File: src/rtl/seq_flash_pkg.sv
// Shared types and helpers for the sequence flasher.
// Holds the FSM state encoding and the colour decoder.
package seq_flash_pkg;

  typedef enum logic [1:0] {
    IDLE = 2'd0,
    ON   = 2'd1,
    GAP  = 2'd2,
    FIN  = 2'd3
  } state_e;

  localparam int MAX_COLOURS = 16;

  // Out-of-range colour indices decode to a dark lamp.
  function automatic logic [MAX_COLOURS-1:0] onehot_decode(
    input logic [3:0]  idx,
    input int unsigned ncol
  );
    logic [MAX_COLOURS-1:0] oh;
    oh = '0;
    if (32'(idx) < ncol) begin
      oh[idx] = 1'b1;
    end
    return oh;
  endfunction

endpackage

File: src/rtl/flash_timer.sv
// Loadable down-counter that paces the lit and blank phases.
// Load wins over decrement; the count holds at zero.
module flash_timer #(
  parameter int W = 3
) (
  input  logic         clk_i,
  input  logic         rst_ni,
  input  logic         load_i,
  input  logic [W-1:0] load_val_i,
  input  logic         dec_i,
  output logic         zero_o
);

  logic [W-1:0] cnt_q;
  logic [W-1:0] cnt_d;

  always_comb begin
    cnt_d = cnt_q;
    if (load_i) begin
      cnt_d = load_val_i;
    end else if (dec_i && (cnt_q != '0)) begin
      cnt_d = cnt_q - W'(1);
    end
  end

  always_ff @(posedge clk_i or negedge rst_ni) begin
    if (!rst_ni) begin
      cnt_q <= '0;
    end else begin
      cnt_q <= cnt_d;
    end
  end

  assign zero_o = (cnt_q == '0);

endmodule

File: src/rtl/seq_flash_ctrl.sv
// Plays a stored colour sequence on one-hot lamps, with a
// blank gap after each step and optional player echo.
module seq_flash_ctrl
  import seq_flash_pkg::*;
#(
  parameter int NUM_COLOURS = 4,
  parameter int MAX_STEPS   = 33,
  parameter int ON_TICKS    = 8,
  parameter int OFF_TICKS   = 4,
  localparam int CW = $clog2(NUM_COLOURS),
  localparam int SW = $clog2(MAX_STEPS + 1)
) (
  input  logic                    flash_clk,
  input  logic                    reset_n,
  input  logic                    start,
  input  logic                    abort,
  input  logic [SW-1:0]           seq_len,
  input  logic [MAX_STEPS*CW-1:0] segment,
  input  logic                    echo_en,
  input  logic [NUM_COLOURS-1:0]  player_input,
  output logic [NUM_COLOURS-1:0]  disp_o,
  output logic                    busy,
  output logic                    done,
  output logic [SW-1:0]           step_idx
);

  localparam int TMAX = (ON_TICKS > OFF_TICKS) ? ON_TICKS : OFF_TICKS;
  localparam int TW   = (TMAX > 1) ? $clog2(TMAX) : 1;

  localparam logic [TW-1:0] ON_LD  = TW'(ON_TICKS - 1);
  localparam logic [TW-1:0] OFF_LD = TW'(OFF_TICKS - 1);
  localparam logic [SW-1:0] LEN_MX = SW'(MAX_STEPS);
  localparam logic [SW-1:0] STP_MX = SW'(MAX_STEPS - 1);

  state_e state_q;
  state_e state_d;

  logic [SW-1:0] step_q;
  logic [SW-1:0] step_d;
  logic [SW-1:0] len_q;
  logic [SW-1:0] len_d;

  logic [NUM_COLOURS-1:0] disp_q;
  logic [NUM_COLOURS-1:0] disp_d;
  logic                   busy_q;
  logic                   busy_d;
  logic                   done_q;
  logic                   done_d;
  logic [SW-1:0]          stepo_q;
  logic [SW-1:0]          stepo_d;

  logic          t_load;
  logic [TW-1:0] t_val;
  logic          t_dec;
  logic          t_zero;

  logic [SW-1:0]          len_clamp;
  logic [SW-1:0]          step_inc;
  logic                   last_step;
  logic [CW-1:0]          colour;
  logic [NUM_COLOURS-1:0] lamp;

  flash_timer #(
    .W(TW)
  ) u_timer (
    .clk_i      (flash_clk),
    .rst_ni     (reset_n),
    .load_i     (t_load),
    .load_val_i (t_val),
    .dec_i      (t_dec),
    .zero_o     (t_zero)
  );

  assign len_clamp = (seq_len > LEN_MX) ? LEN_MX : seq_len;
  assign step_inc  = (step_q == STP_MX) ? step_q : step_q + SW'(1);
  assign last_step = (step_q == len_q - SW'(1));

  always_ff @(posedge flash_clk or negedge reset_n) begin
    if (!reset_n) begin
      state_q <= IDLE;
      step_q  <= '0;
      len_q   <= '0;
    end else begin
      state_q <= state_d;
      step_q  <= step_d;
      len_q   <= len_d;
    end
  end

  // Abort overrides everything, including a start in IDLE.
  always_comb begin
    state_d = state_q;
    step_d  = step_q;
    len_d   = len_q;
    t_load  = 1'b0;
    t_val   = ON_LD;
    t_dec   = 1'b0;
    if (abort) begin
      state_d = IDLE;
      step_d  = '0;
      t_load  = 1'b1;
      t_val   = '0;
    end else begin
      unique case (state_q)
        IDLE: begin
          if (start) begin
            len_d   = len_clamp;
            step_d  = '0;
            t_load  = 1'b1;
            t_val   = ON_LD;
            state_d = (len_clamp == '0) ? FIN : ON;
          end
        end
        ON: begin
          if (t_zero) begin
            state_d = GAP;
            t_load  = 1'b1;
            t_val   = OFF_LD;
          end else begin
            t_dec = 1'b1;
          end
        end
        GAP: begin
          if (t_zero) begin
            if (last_step) begin
              state_d = FIN;
            end else begin
              state_d = ON;
              step_d  = step_inc;
              t_load  = 1'b1;
              t_val   = ON_LD;
            end
          end else begin
            t_dec = 1'b1;
          end
        end
        FIN: begin
          state_d = IDLE;
          step_d  = '0;
        end
        default: state_d = IDLE;
      endcase
    end
  end

  assign colour = segment[int'(step_q) * CW +: CW];

  always_comb begin
    lamp    = NUM_COLOURS'(onehot_decode(4'(colour), NUM_COLOURS));
    disp_d  = echo_en ? player_input : '0;
    busy_d  = 1'b0;
    done_d  = 1'b0;
    stepo_d = '0;
    if (!abort) begin
      stepo_d = step_q;
      busy_d  = (state_q == ON) || (state_q == GAP);
      done_d  = (state_q == FIN);
      if (state_q == ON) begin
        disp_d = disp_d | lamp;
      end
    end
  end

  always_ff @(posedge flash_clk or negedge reset_n) begin
    if (!reset_n) begin
      disp_q  <= '0;
      busy_q  <= 1'b0;
      done_q  <= 1'b0;
      stepo_q <= '0;
    end else begin
      disp_q  <= disp_d;
      busy_q  <= busy_d;
      done_q  <= done_d;
      stepo_q <= stepo_d;
    end
  end

  assign disp_o   = disp_q;
  assign busy     = busy_q;
  assign done     = done_q;
  assign step_idx = stepo_q;

endmodule

File: config.mk
export PLATFORM = asap7
export DESIGN_NAME = seq_flash_ctrl
export DESIGN_NICKNAME = d
export VERILOG_FILES = /design/src/rtl/seq_flash_pkg.sv /design/src/rtl/flash_timer.sv /design/src/rtl/seq_flash_ctrl.sv
export SDC_FILE = /design/constraint.sdc
export NUM_CORES = 1
export LEC_CHECK = 0
export BUFFER_PORTS_ARGS = -buffer_cell BUFx2_ASAP7_75t_R
export CAP_MARGIN = 10
export CORE_ASPECT_RATIO = 1.5
export CORE_UTILIZATION = 53
export CORNER = TC
export CTS_BUF_LIST = BUFx8_ASAP7_75t_R BUFx16f_ASAP7_75t_R
export CTS_CLUSTER_DIAMETER = 8
export CTS_CLUSTER_SIZE = 24
export DETAILED_ROUTE_END_ITERATION = 7
export PLACE_DENSITY = 0.86
export SKIP_CTS_REPAIR_TIMING = 1
export SLEW_MARGIN = 10
export SYNTH_ARGS = -nofsm -noshare
export SYNTH_HDL_FRONTEND = slang
export SYNTH_SLANG_ARGS = --single-unit
File: constraint.sdc
# times in ps, capacitances in fF
create_clock -name flash_clk -period 530 [get_ports flash_clk]
set_input_delay 0 -clock flash_clk [delete_from_list [all_inputs] [get_ports flash_clk]]
set_output_delay 0 -clock flash_clk [all_outputs]
set_load 1 [all_outputs]
Yosys cells after proc, flatten, opt, wreduce, memory -nomap -nowiden
Index checks and enable logic that the tools add are counted.
{ "word_totals": {"out_inout_bits": 12, "register_bits": 29, "word_cells": 76, "in_bits": 81} }
{ "op_classes": {"add_sub_neg": 3, "n_reduce_logical": 13, "shift": 1, "order_cmp": 3, "muxes": 36, "n_eq_ne": 10, "bitwise": 2} }
{ "op_table": {"columns": ["op", "n"], "rows": [
  ["indexed part select 66 x 8 -> 2 bit", 1],
  ["2-to-1 mux 6 bit", 7],
  ["one-hot mux 6 bit (3 select lines)", 1],
  ["2-to-1 mux 3 bit", 5],
  ["!= test 3 bit, second input constant", 5],
  ["2-to-1 mux 2 bit", 6],
  ["2-to-1 mux 4 bit", 3],
  ["2-to-1 mux 1 bit", 11],
  ["one-hot mux 2 bit (4 select lines)", 1],
  ["adder 6 x 1 -> 6 bit, second input constant", 1],
  ["== test 6 bit", 1],
  ["== test 6 bit, second input constant", 1],
  ["greater-than comparator 6 bit, second input constant", 1],
  ["logical NOT 6 bit", 1],
  ["AND reduction 3 bit", 2],
  ["subtractor 6 x 1 -> 6 bit, second input constant", 1],
  ["less-than comparator 2 x 5 -> 1 bit, second input constant", 1],
  ["AND reduction 5 bit", 1],
  ["== test 2 bit, second input constant", 2],
  ["OR 4 bit", 1],
  ["nonzero test 4 bit", 1],
  ["logical NOT 3 bit", 1],
  ["one-hot mux 1 bit (3 select lines)", 1],
  ["nonzero test 3 bit", 1],
  ["other kinds (10)", 11]
]} }

Longest topological paths before layout
Gate-level depths: netlist of run 1.
{ "logic_depth": {"depth_word": 8, "mapped_depth": 9, "mapped_depth_nobuf": 7} }

Modules after synthesis
From an unflattened synthesis of run 1, not the netlist that was laid out.
{ "unflattened": {"cells_unflattened": 299, "area_unflattened_um2": 36.056} }
{ "by_module_without_submodules": {"columns": ["mod", "cells_each", "area_per_inst_um2", "instances"], "rows": [
  ["seq_flash_ctrl", 281, 33.519, 1],
  ["flash_timer", 18, 2.537, 1]
]} }

Least setup slack after synthesis of run 1
OpenSTA, ideal clock, no wires.
{ "synth_path": {"path_type": "register to register", "from": "register step_q[0]", "to": "register disp_q[1], in the netlist disp_o[1]", "setup_ps": 20.8, "synth_period_minus_slack_ps": 312.9, "required_time_ps": 509.2, "stages_incl_launch_ff": 9, "setup_slack_ps": 217.1, "t_arrival_ps": 292.1, "path_buffers": 1, "cell_sequence": "DFFASRHQNx1 INVx2 BUFx3 OA211x2 OR4x1 AO32x1 OAI22x1 AO21x1 AO32x2"} }
{ "synth_between": {"elab_chain_cells": 8, "word_cells_on_any_way": 9, "classes_between": "2 x order compare; 1 x shift; 4 x mux; 1 x bitwise; 1 x reduce/logical"} }
{ "synth_lines": {"columns": ["element", "line_no", "text"], "rows": [
  ["start: declaration", "seq_flash_ctrl.sv:38", "logic [SW-1:0] step_q;"],
  ["start signal: assignment", "seq_flash_ctrl.sv:85", "step_q <= step_d;"],
  ["indexed part select 66 x 8 -> 2 bit (*)", "seq_flash_ctrl.sv:146", "assign colour = segment[int'(step_q) * CW +: CW];"],
  ["less-than comparator 2 x 5 -> 1 bit (implied by the code) / greater-or-equal comparator 2 x 1 -> 1 bit (equally long branches)", "seq_flash_pkg.sv:22", "oh[idx] = 1'b1;"],
  ["logical AND 1 bit (implied by the code)", "seq_flash_pkg.sv:22", null],
  ["2-to-1 mux 1 bit (implied by the code)", "seq_flash_pkg.sv:22", null],
  ["demux 1 bit (select 2 bit) (*)", "seq_flash_pkg.sv:22", null],
  ["OR 4 bit (*)", "seq_flash_ctrl.sv:159", "disp_d = disp_d | lamp;"],
  ["2-to-1 mux 4 bit (*)", "seq_flash_ctrl.sv:158", "if (state_q == ON) begin"],
  ["2-to-1 mux 4 bit (*)", "seq_flash_ctrl.sv:154", "if (!abort) begin"],
  ["via disp_d[1]", "seq_flash_ctrl.sv:44", "logic [NUM_COLOURS-1:0] disp_d;"],
  ["end signal: assignment", "seq_flash_ctrl.sv:171", "disp_q <= disp_d;"],
  ["end: declaration", "seq_flash_ctrl.sv:43", "logic [NUM_COLOURS-1:0] disp_q;"]
]} }
The timed path passes the listed nets; every way through them passes the cells marked *.
A chain may end at the register's enable or synchronous reset.

Worst setup path in the final report of run 1
{ "layout_path": {"from": "register step_q[1]", "to": "register disp_q[1], in the netlist disp_o[1]"} }
The elaborated chain is that of the path after synthesis.

==> reports/qor.tcl, run 1 <==
set qor(finalNetCount) 522
set qor(hold_end) {len_q[5]}
set qor(start_to_end_type_of_the_worst_setup_path) {register to register}
set qor(layout_worst_path_cycle_share_pct) 74.2
set qor(numPlacedInstances) 482
set qor(grt_pass1_wl_um) 1350
set qor(share_of_post_route_cells_with_drive_strength_above_1_pct) 43.0
set qor(maxSlewViolCount) 0
set qor(max_freq_mhz) 2540
set qor(yosysWarnings) 1
set qor(cts_buffers) 5
set qor(syn_to_final_growth_pct) 29.5
set qor(synthDominantCellAreaShare_pct) 29.7
set qor(yosysTopAreaCell) {DFFASRHQNx1_ASAP7_75t_R}
set qor(synth.yosys.seq_area_share_pct) 29.7
set qor(arrival_ps) 435
set qor(start_util_pct) 54.8
set qor(aggregate_global_routing_overflow) 0
set qor(timing.final.hold_violations) 0
set qor(fin_area_um2) 47.9
set qor(num_rows) 37
set qor(hold_class) {primary input to register}
set qor(crit_required_ps) 572
set qor(worst_r2r_startpoint) {step_q[1]}
set qor(yosys.cell_types.count) 43
set qor(hold-worst-slack_ps) 0.827
set qor(setup_viol) 0
set qor(syn_area_per_cell_um2) 0.120
set qor(critical_path_peak_fanout) 32
set qor(cts_tree) {done}
set qor(die_width_um) 8.82
set qor(rr_worst_depth) 9
set qor(maximum_resistive_drop_on_vdd_mv) 1.77
set qor(cell_internal_pwr_uw) 128
set qor(postLayoutCoreUtil_pct) 71.0
set qor(r2r_slack_ps) 137
set qor(mostFrequentLayoutCells) {BUFx2_ASAP7_75t_R (118), INVx1_ASAP7_75t_R (52), DFFASRHQNx1_ASAP7_75t_R (29), TIEHIx1_ASAP7_75t_R (29)}
set qor(min_from) {seq_len[5]}
set qor(clock_latency_ps) 47
set qor(worstHoldPathCells) 3
set qor(syn-cell-area_um2) 37.0
set qor(cap_violations) 0
set qor(num_vias) 3241
set qor(drc) 0
set qor(post_drt_via_cell_ratio) 6.28
set qor(grt_setup_unrepaired) {false}
set qor(floorplan.die.height_um) 12.2
set qor(power.share.combinational_pct) 38.6
set qor(layout_commonest_cell) {BUFx2_ASAP7_75t_R}
set qor(pwr_density_cell_nw_per_um2) 4130
set qor(global_route.usage.total_pct) 9.65
set qor(power_frac_clock_pct) 29.7
set qor(reg2reg_to) {disp_o[1]}
set qor(detailedRoute.firstIterationViolations) 89
set qor(globalplace.congestion) 0.552
set qor(fin_setup_tns_ps) 0
set qor(ctsLongestPathBuffers) 2
set qor(core_area_um2) 67.4
set qor(final_cell_count_no_fill) 516
set qor(end_kind) {register}
set qor(worst_margin_pin_slew_ps) 143
set qor(drtAntennaViolNets) 0
set qor(detail_route.wl_per_cell_um) 1.66
set qor(io_pins) 93
set qor(htree_levels) 2
set qor(start_kind) {register}
set qor(status) {finished, final reports clean}
set qor(route.final.wire_length_um) 858
set qor(clock_sinks) 29
set qor(detailedPlacementHpwl_um) 662
set qor(clk_root_buffer_cell) {BUFx8_ASAP7_75t_R}
set qor(die_area_um2) 108
set qor(buffer_ports.inserted) 92
set qor(vias_in_the_first_global_route) 3128
set qor(firstDrtPassIters) 4
set qor(diodes) 0
set qor(grt_start_max_net_pins) 33
set qor(clock-skew-final_ps) 2.10
set qor(yosys-top-cells-area) {DFFASRHQNx1_ASAP7_75t_R (30%), INVx1_ASAP7_75t_R (6.2%), NAND2x1_ASAP7_75t_R (5.7%)}
set qor(final.min_clock_period_ps) 393
set qor(headroom_to_the_max_slew_limit_pct) 55.4
set qor(clk_pin_slew_ps) 14
set qor(synthesis.instances) 308
set qor(switching_power_as_a_share_of_total_power_pct) 35.4
set qor(switching_power_uw) 70.1
set qor(p_seq_share_pct) 31.7
set qor(ys_ff_latch) 29
set qor(placement.cell_area_um2) 44.9
set qor(leakage_uw) 0.0355
## kinds of logic (layout without fill, tap and decap cells)
kind of cell | count (synthesis) | count (layout) | synth area share [%]
other cells | 1 | 29 | 0.118
xor+xnor | 6 | 6 | 2.64
simple gates | 108 | 108 | 27.2
compound gates | 86 | 86 | 26.9
buf+inv | 78 | 184 | 13.4
flops | 29 | 29 | 29.7
## synthesized netlist by cell type, drive strengths merged
cell and n:
INV 56, DFFASRHQN 29, NAND2 24, OR3 24, BUF 22, AO21 19, AND2 18, OA211 17
AND3 13, NOR2 13, AOI21 12, OAI21 12, AO32 8, AO221 7, AND4 6, OA21 6
OR4 5, XNOR2 3, XOR2 3, OR2 2, AND5 1, AO33 1, AOI211 1, AOI221 1
NAND3 1, NOR3 1, OA31 1, OAI22 1, TIEHI 1
## worst max-delay path, stage by stage, from the launching register on
cell and delay [ps]:
DFFASRHQNx1_ASAP7_75t_R 104, BUFx6f_ASAP7_75t_R 50, NOR2x2_ASAP7_75t_R 29, AO21x1_ASAP7_75t_R 27
AO221x1_ASAP7_75t_R 30, OA211x2_ASAP7_75t_R 38, OA31x2_ASAP7_75t_R 28, AND2x2_ASAP7_75t_R 23
AO32x2_ASAP7_75t_R 36, BUFx2_ASAP7_75t_R 19
## how the worst max path moves through the flow
stage              start        end  slack [ps]  depth (start not counted)
5_1_grt        step_q[1]  disp_o[1]         127                          9
6_report       step_q[1]  disp_o[1]         137                          9
4_1_cts        step_q[1]  step_q[2]         157                          7
2_1_floorplan  step_q[0]  disp_o[1]         217                          8
3_5_place_dp   step_q[1]  step_q[1]         158                          7
3_3_place_gp   step_q[1]  step_q[1]         162                          7
## registers in the layout, summed over array words and instances (netlist names)
name,cells
done,1
disp_o,4
busy,1
u_timer.cnt_q,3
len_q,6
step_idx,6
state_q,2
step_q,6
## layer usage
layer,vias up,wire (um),global-route usage (%)
M1,1285,-,-
M2,1679,254,17.4
M3,214,453,21.1
M4,63,72,2.54
M5,0,78,6.06
M6,0,0,0
M7,-,0,0
## stage by stage
stage          setup slack [ps]  total power, uW
2_1_floorplan               217              121
3_3_place_gp                162              135
3_5_place_dp                158              136
4_1_cts                     157              195
5_1_grt                     127              206
6_report                    137              198
## area by class of cell
type / instances / area [um2]
clock buffers: 5 / 0.875
clock inverters: 3 / 0.204
fillers: 388 / 19.6
inverters: 56 / 2.57
multi-input cells: 200 / 21.0
flip-flops and latches: 29 / 11.0
well taps: 74 / 2.16
tie cells: 29 / 1.27
repair buffers: 120 / 8.84
## power groups by stage
stage                     Sequential [uW]  Combinational [uW]  Clock [uW]
after global routing                 63.4                80.4        61.9
after global placement               63.5                71.8           0
after CTS                            62.8                73.0        59.4
after floorplan                      59.5                61.7           0
final                                62.7                76.4        58.8
after detailed placement             63.7                72.6           0
Note: power is estimated with default switching activity, not from simulation.
==> inputs of run 2 (changes only) <==
Settings changed: ABC_AREA set to 1, PLACE_DENSITY 0.86 to 0.83.
Clock period 530 ps to 408 ps, I/O delays scaled along.
==> reports/qor.tcl, run 2 <==
set qor(status) {finished, final reports clean}
set qor(syn-cell-area_um2) 46.2
set qor(netlist_top_cells_count) {INVx1_ASAP7_75t_R (66), OAI21x1_ASAP7_75t_R (56), AOI21x1_ASAP7_75t_R (48)}
set qor(maximum_resistive_drop_on_vdd_mv) 5.76
set qor(yosys.cell_types.count) 36
set qor(placement.cell_area_um2) 55.2
set qor(synthMostInstantiatedCell) {INVx1_ASAP7_75t_R}
set qor(core_area_um2) 85.7
set qor(cts_buffers) 5
set qor(postLayoutCoreUtil_pct) 68.2
set qor(buffer_ports.inserted) 92
set qor(pre_cts_ws_ps) 61.9
set qor(clock_sinks) 29
set qor(leakage_uw) 0.0438
set qor(die_area_um2) 129
set qor(htree_levels) 2
set qor(global_route.usage.total_pct) 9.32
set qor(detailedPlacementHpwl_um) 780
set qor(hold_class) {primary input to register}
set qor(vias_in_the_first_global_route) 3713
set qor(headroom_to_the_max_slew_limit_pct) 55.7
set qor(synth.yosys.seq_area_share_pct) 23.8
set qor(clk_pin_slew_ps) 14
set qor(cts_tree) {done}
set qor(grt_start_max_net_pins) 56
set qor(pwr_density_cell_nw_per_um2) 10700
set qor(start_kind) {register}
set qor(worst_margin_pin_slew_ps) 142
set qor(numPlacedInstances) 593
set qor(ys_ff_latch) 29
set qor(end_kind) {register}
set qor(timing.final.hold_violations) 0
set qor(grt_pass1_wl_um) 1560
set qor(start_to_end_type_of_the_worst_setup_path) {register to register}
set qor(diodes) 0
set qor(final.min_clock_period_ps) 373
set qor(clk_root_buffer_cell) {BUFx8_ASAP7_75t_R}
set qor(critical_path_peak_fanout) 55
set qor(clock_latency_ps) 47
set qor(globalplace.congestion) 0.569
set qor(final_cell_count_no_fill) 630
set qor(crit_required_ps) 438
set qor(arrival_ps) 403
set qor(yosysTopAreaCell) {DFFASRHQNx1_ASAP7_75t_R}
set qor(syn_to_final_growth_pct) 26.7
set qor(detail_route.wl_per_cell_um) 1.48
set qor(max_freq_mhz) 2680
set qor(synthDominantCellAreaShare_pct) 23.8
set qor(yosysWarnings) 1
set qor(fin_setup_tns_ps) 0
set qor(synth_flop_cell) {DFFASRHQNx1_ASAP7_75t_R}
set qor(finalWorstSetupSlack_ps) 35.0
set qor(syn_area_per_cell_um2) 0.115
set qor(mostFrequentLayoutCells) {BUFx2_ASAP7_75t_R (121), INVx1_ASAP7_75t_R (66), OAI21x1_ASAP7_75t_R (56), AOI21x1_ASAP7_75t_R (48), NAND2x1_ASAP7_75t_R (47)}
set qor(post_drt_via_cell_ratio) 5.83
set qor(io_pins) 93
set qor(layout_worst_path_cycle_share_pct) 91.4
set qor(finalNetCount) 626
set qor(floorplan.die.height_um) 13.4
set qor(synthesis.instances) 402
set qor(layout_commonest_cell) {BUFx2_ASAP7_75t_R}
set qor(start_util_pct) 53.9
set qor(drtAntennaViolNets) 0
set qor(fin_area_um2) 58.5
set qor(num_vias) 3674
set qor(firstDrtPassIters) 4
set qor(ctsLongestPathBuffers) 2
set qor(async_reset_ff_share_pct) 100
set qor(setup_viol) 0
set qor(yosys-top-cells-area) {DFFASRHQNx1_ASAP7_75t_R (24%), OAI21x1_ASAP7_75t_R (14%), AOI21x1_ASAP7_75t_R (12%)}
set qor(cap_violations) 0
set qor(num_rows) 42
set qor(detailedRoute.firstIterationViolations) 36
set qor(die_width_um) 9.62
set qor(share_of_post_route_cells_with_drive_strength_above_1_pct) 35.2
set qor(grt_setup_unrepaired) {false}
set qor(aggregate_global_routing_overflow) 0
set qor(drc) 0
set qor(clock-skew-final_ps) 2.77
set qor(route.final.wire_length_um) 931
set qor(maxSlewViolCount) 0
[run 2: logic make-up after synthesis]
group / synth area share (%)
buffers and inverters: 13.0
flip-flops: 23.8
XOR/XNOR: 2.49
AO/OA/AOI/OAI: 32.8
other: 0.0947
AND/OR/NAND/NOR: 27.7
[run 2: where the power goes]
group	total [uW]	internal, uW	switching (uW)
registers	125	98.9	25.8
logic	415	166	249
clock network	84.7	51.8	32.8
total	625	317	308
[run 2: final timing paths]
| kind | startpoint | endpoint | slack [ps] | cells after the start |
|---|---|---|---|---|
| max reg2reg | step_q[0] | disp_o[2] | 35 | 10 |
| min reg2reg | len_q[5] | len_q[5] | 66 | 1 |
| max in group asynchronous | reset_n | len_q[2] | 377 | 3 |
| min in group asynchronous | reset_n | step_idx[2] | 4 | 3 |
| min | echo_en | disp_o[3] | 2 | 4 |
| max | step_q[0] | disp_o[2] | 35 | 10 |
[run 2: area by class of cell]
type                    count  area [um2]
fillers                   472        27.2
repair buffers            130        9.72
tie cells                  29        1.27
clock buffers               6        1.05
well taps                  84        2.45
flip-flops and latches     29        11.0
clock inverters             2       0.160
inverters                  73        3.73
multi-input cells         277        29.1
[run 2: stage by stage]
stage | power (uW) | hold WS, ps
floorplan | 503 | -21.2
global placement | 529 | 25.0
detailed placement | 535 | 25.5
CTS | 620 | -26.2
global route | 653 | 0.655
finish | 625 | 1.54
[run 2: critical path, cell delays in order (launching register included)]
cell and delay [ps]:
DFFASRHQNx1_ASAP7_75t_R 92, BUFx6f_ASAP7_75t_R 46, AND2x2_ASAP7_75t_R 50, OAI21x1_ASAP7_75t_R 14
AOI21x1_ASAP7_75t_R 15, OAI21x1_ASAP7_75t_R 17, AOI21x1_ASAP7_75t_R 14, OAI21x1_ASAP7_75t_R 18
NAND3x1_ASAP7_75t_R 16, OAI21x1_ASAP7_75t_R 15, BUFx2_ASAP7_75t_R 21
[run 2: per-layer routing]
layer	share of wire (%)	routed length, um	track usage, %	vias up
M1	-	-	-	1533
M2	29	267	16.1	1915
M3	57	534	21.6	174
M4	8.6	80	3.32	52
M5	5.3	49	3.91	0
M6	0	0	0	0
M7	0	0	0	-
==> inputs of run 3 (changes only) <==
Settings changed: BUFFER_PORTS_ARGS -buffer_cell BUFx2_ASAP7_75t_R to not set, CORE_UTILIZATION 53 to 55, DONT_BUFFER_PORTS set to 1, PLACE_DENSITY 0.83 to 0.76.
==> reports/qor.tcl, run 3 (synthesis results as in run 2) <==
set qor(status) {finished, final reports clean}
set qor(critical_path.cell_chain) {BUFx6f > AND2x2 > OAI21x1 > AOI21x1 > OAI21x1 > AOI21x1 > OAI21x1 > NAND3x1 > OAI21x1 > BUFx2}
set qor(switching_power_as_a_share_of_total_power_pct) 50.1
set qor(critical_path_peak_fanout) 42
set qor(route.final.wire_length_um) 878
set qor(buffer_ports.inserted) 0
set qor(num_vias) 3322
set qor(critical-path-max-stage-delay_ps) 91
set qor(die_area_um2) 125
set qor(worst_r2r_startpoint) {step_q[0]}
set qor(clk_pin_slew_ps) 14
set qor(setup_viol) 0
set qor(switching_power_uw) 303
set qor(aggregate_global_routing_overflow) 0
set qor(htree_levels) 2
set qor(grt_pass1_wl_um) 1430
set qor(end_kind) {register}
set qor(maxSlewViolCount) 0
set qor(timing.critical_path.slowest_stage_cell) {DFFASRHQNx1_ASAP7_75t_R}
set qor(ctsLongestPathBuffers) 2
set qor(layout_worst_path_cycle_share_pct) 84.7
set qor(hold_class) {primary input to register}
set qor(reg2reg_to) {disp_o[2]}
set qor(floorplan.die.height_um) 13.2
set qor(arrival_ps) 376
set qor(cap_violations) 0
set qor(placement.cell_area_um2) 48.5
set qor(clock_latency_ps) 47
set qor(globalplace.congestion) 0.547
set qor(maximum_resistive_drop_on_vdd_mv) 6.28
set qor(core_area_um2) 82.5
set qor(clock_sinks) 29
set qor(m4WireLength_um) 82
set qor(grt_setup_unrepaired) {false}
set qor(firstDrtPassIters) 3
set qor(worst_margin_pin_slew_ps) 133
set qor(num_rows) 41
set qor(cts_buffers) 5
set qor(clk_root_buffer_cell) {BUFx8_ASAP7_75t_R}
set qor(critPathCapture) {disp_o[2]}
set qor(detailedPlacementHpwl_um) 743
set qor(clock-skew-final_ps) 2.15
set qor(max_freq_mhz) 2890
set qor(finalWorstSetupSlack_ps) 62.5
set qor(die_width_um) 9.48
set qor(headroom_to_the_max_slew_limit_pct) 58.6
set qor(drc) 0
set qor(detail_route.wl_per_cell_um) 1.61
set qor(power_frac_clock_pct) 12.6
set qor(syn_to_final_growth_pct) 13.5
set qor(mostFrequentLayoutCells) {INVx1_ASAP7_75t_R (66), OAI21x1_ASAP7_75t_R (56), AOI21x1_ASAP7_75t_R (48), NAND2x1_ASAP7_75t_R (47), NOR2x1_ASAP7_75t_R (44)}
set qor(crit_required_ps) 438
set qor(start_kind) {register}
set qor(fin_area_um2) 52.4
set qor(critPathMostFrequentCell) {OAI21x1_ASAP7_75t_R}
set qor(layout_commonest_cell) {INVx1_ASAP7_75t_R}
set qor(final.min_clock_period_ps) 345
set qor(start_util_pct) 56.0
set qor(pwr_density_cell_nw_per_um2) 11500
set qor(vias_in_the_first_global_route) 3260
set qor(grt_start_max_net_pins) 43
set qor(r2r_slack_ps) 63
set qor(fin_setup_tns_ps) 0
set qor(m3WireLength_um) 478
set qor(rr_worst_depth) 10
set qor(timing.final.hold_violations) 0
set qor(finalNetCount) 545
set qor(pre_cts_ws_ps) 62.6
set qor(critical_path.startpoint) {step_q[0]}
set qor(wl_m2_um) 249
set qor(cts_tree) {done}
set qor(share_of_post_route_cells_with_drive_strength_above_1_pct) 23.9
set qor(cell_internal_pwr_uw) 302
set qor(leakage_uw) 0.0379
set qor(global_route.usage.total_pct) 8.82
set qor(post_drt_via_cell_ratio) 6.07
set qor(drtAntennaViolNets) 0
set qor(power.share.combinational_pct) 66.8
set qor(diodes) 0
set qor(start_to_end_type_of_the_worst_setup_path) {register to register}
set qor(p_seq_share_pct) 20.6
set qor(io_pins) 93
set qor(detailedRoute.firstIterationViolations) 36
[run 3: worst min-delay path by stage]
stage                startpoint           to  slack, ps  cells after the start
floorplan               reset_n         busy        -21                      0
global placement        reset_n  step_idx[4]        -20                      0
detailed placement      reset_n  step_idx[4]        -20                      0
CTS                     reset_n  step_idx[0]        -72                      0
global route        segment[65]    disp_o[2]          2                      5
finish              segment[65]    disp_o[2]        0.7                      5
[run 3: power groups by stage]
stage | Sequential (uW) | Combinational, uW | Clock (uW)
after floorplan | 117 | 386 | 0
after global placement | 126 | 384 | 0
after detailed placement | 127 | 388 | 0
after CTS | 125 | 389 | 76.9
after global routing | 127 | 427 | 80.4
final | 125 | 404 | 76.2
[run 3: layout make-up]
| cell class | count | area, um2 |
|---|---|---|
| timing repair buffer | 49 | 3.83 |
| clock inverter | 3 | 0.204 |
| multi-input combinational | 277 | 29.1 |
| fill | 448 | 30.1 |
| tap | 82 | 2.39 |
| inverter | 73 | 3.73 |
| tie | 29 | 1.27 |
| sequential | 29 | 11.0 |
| clock buffer | 5 | 0.875 |
[run 3: per-stage QoR]
stage                     std cells  power (uW)  hold slack (ps)  utilization [%]
after floorplan                 430         503            -21.2                -
after global placement          500         509            -20.3             58.8
after detailed placement        500         515            -20.4             58.8
after CTS                       508         591            -72.1             60.1
after global routing            547         634             1.64             63.5
final                           547         605            0.663             63.5
[run 3: per-layer routing]
metal | up-vias | GRT usage [%] | part of all wire (%)
M2 | 1721 | 14.2 | 28
M3 | 173 | 20.0 | 54
M1 | 1370 | - | -
M5 | 0 | 4.85 | 7.6
M6 | 0 | 0 | 0
M7 | - | 0 | 0
M4 | 58 | 3.79 | 9.3
[run 3: critical path, delay by kind of cell (launching register included)]
family                 cells  cell delay [ps]
DFF                        1               91
buffers and inverters      2               65
and+or+nand+nor            2               60
AOI/OAI and AO/OA          6               88
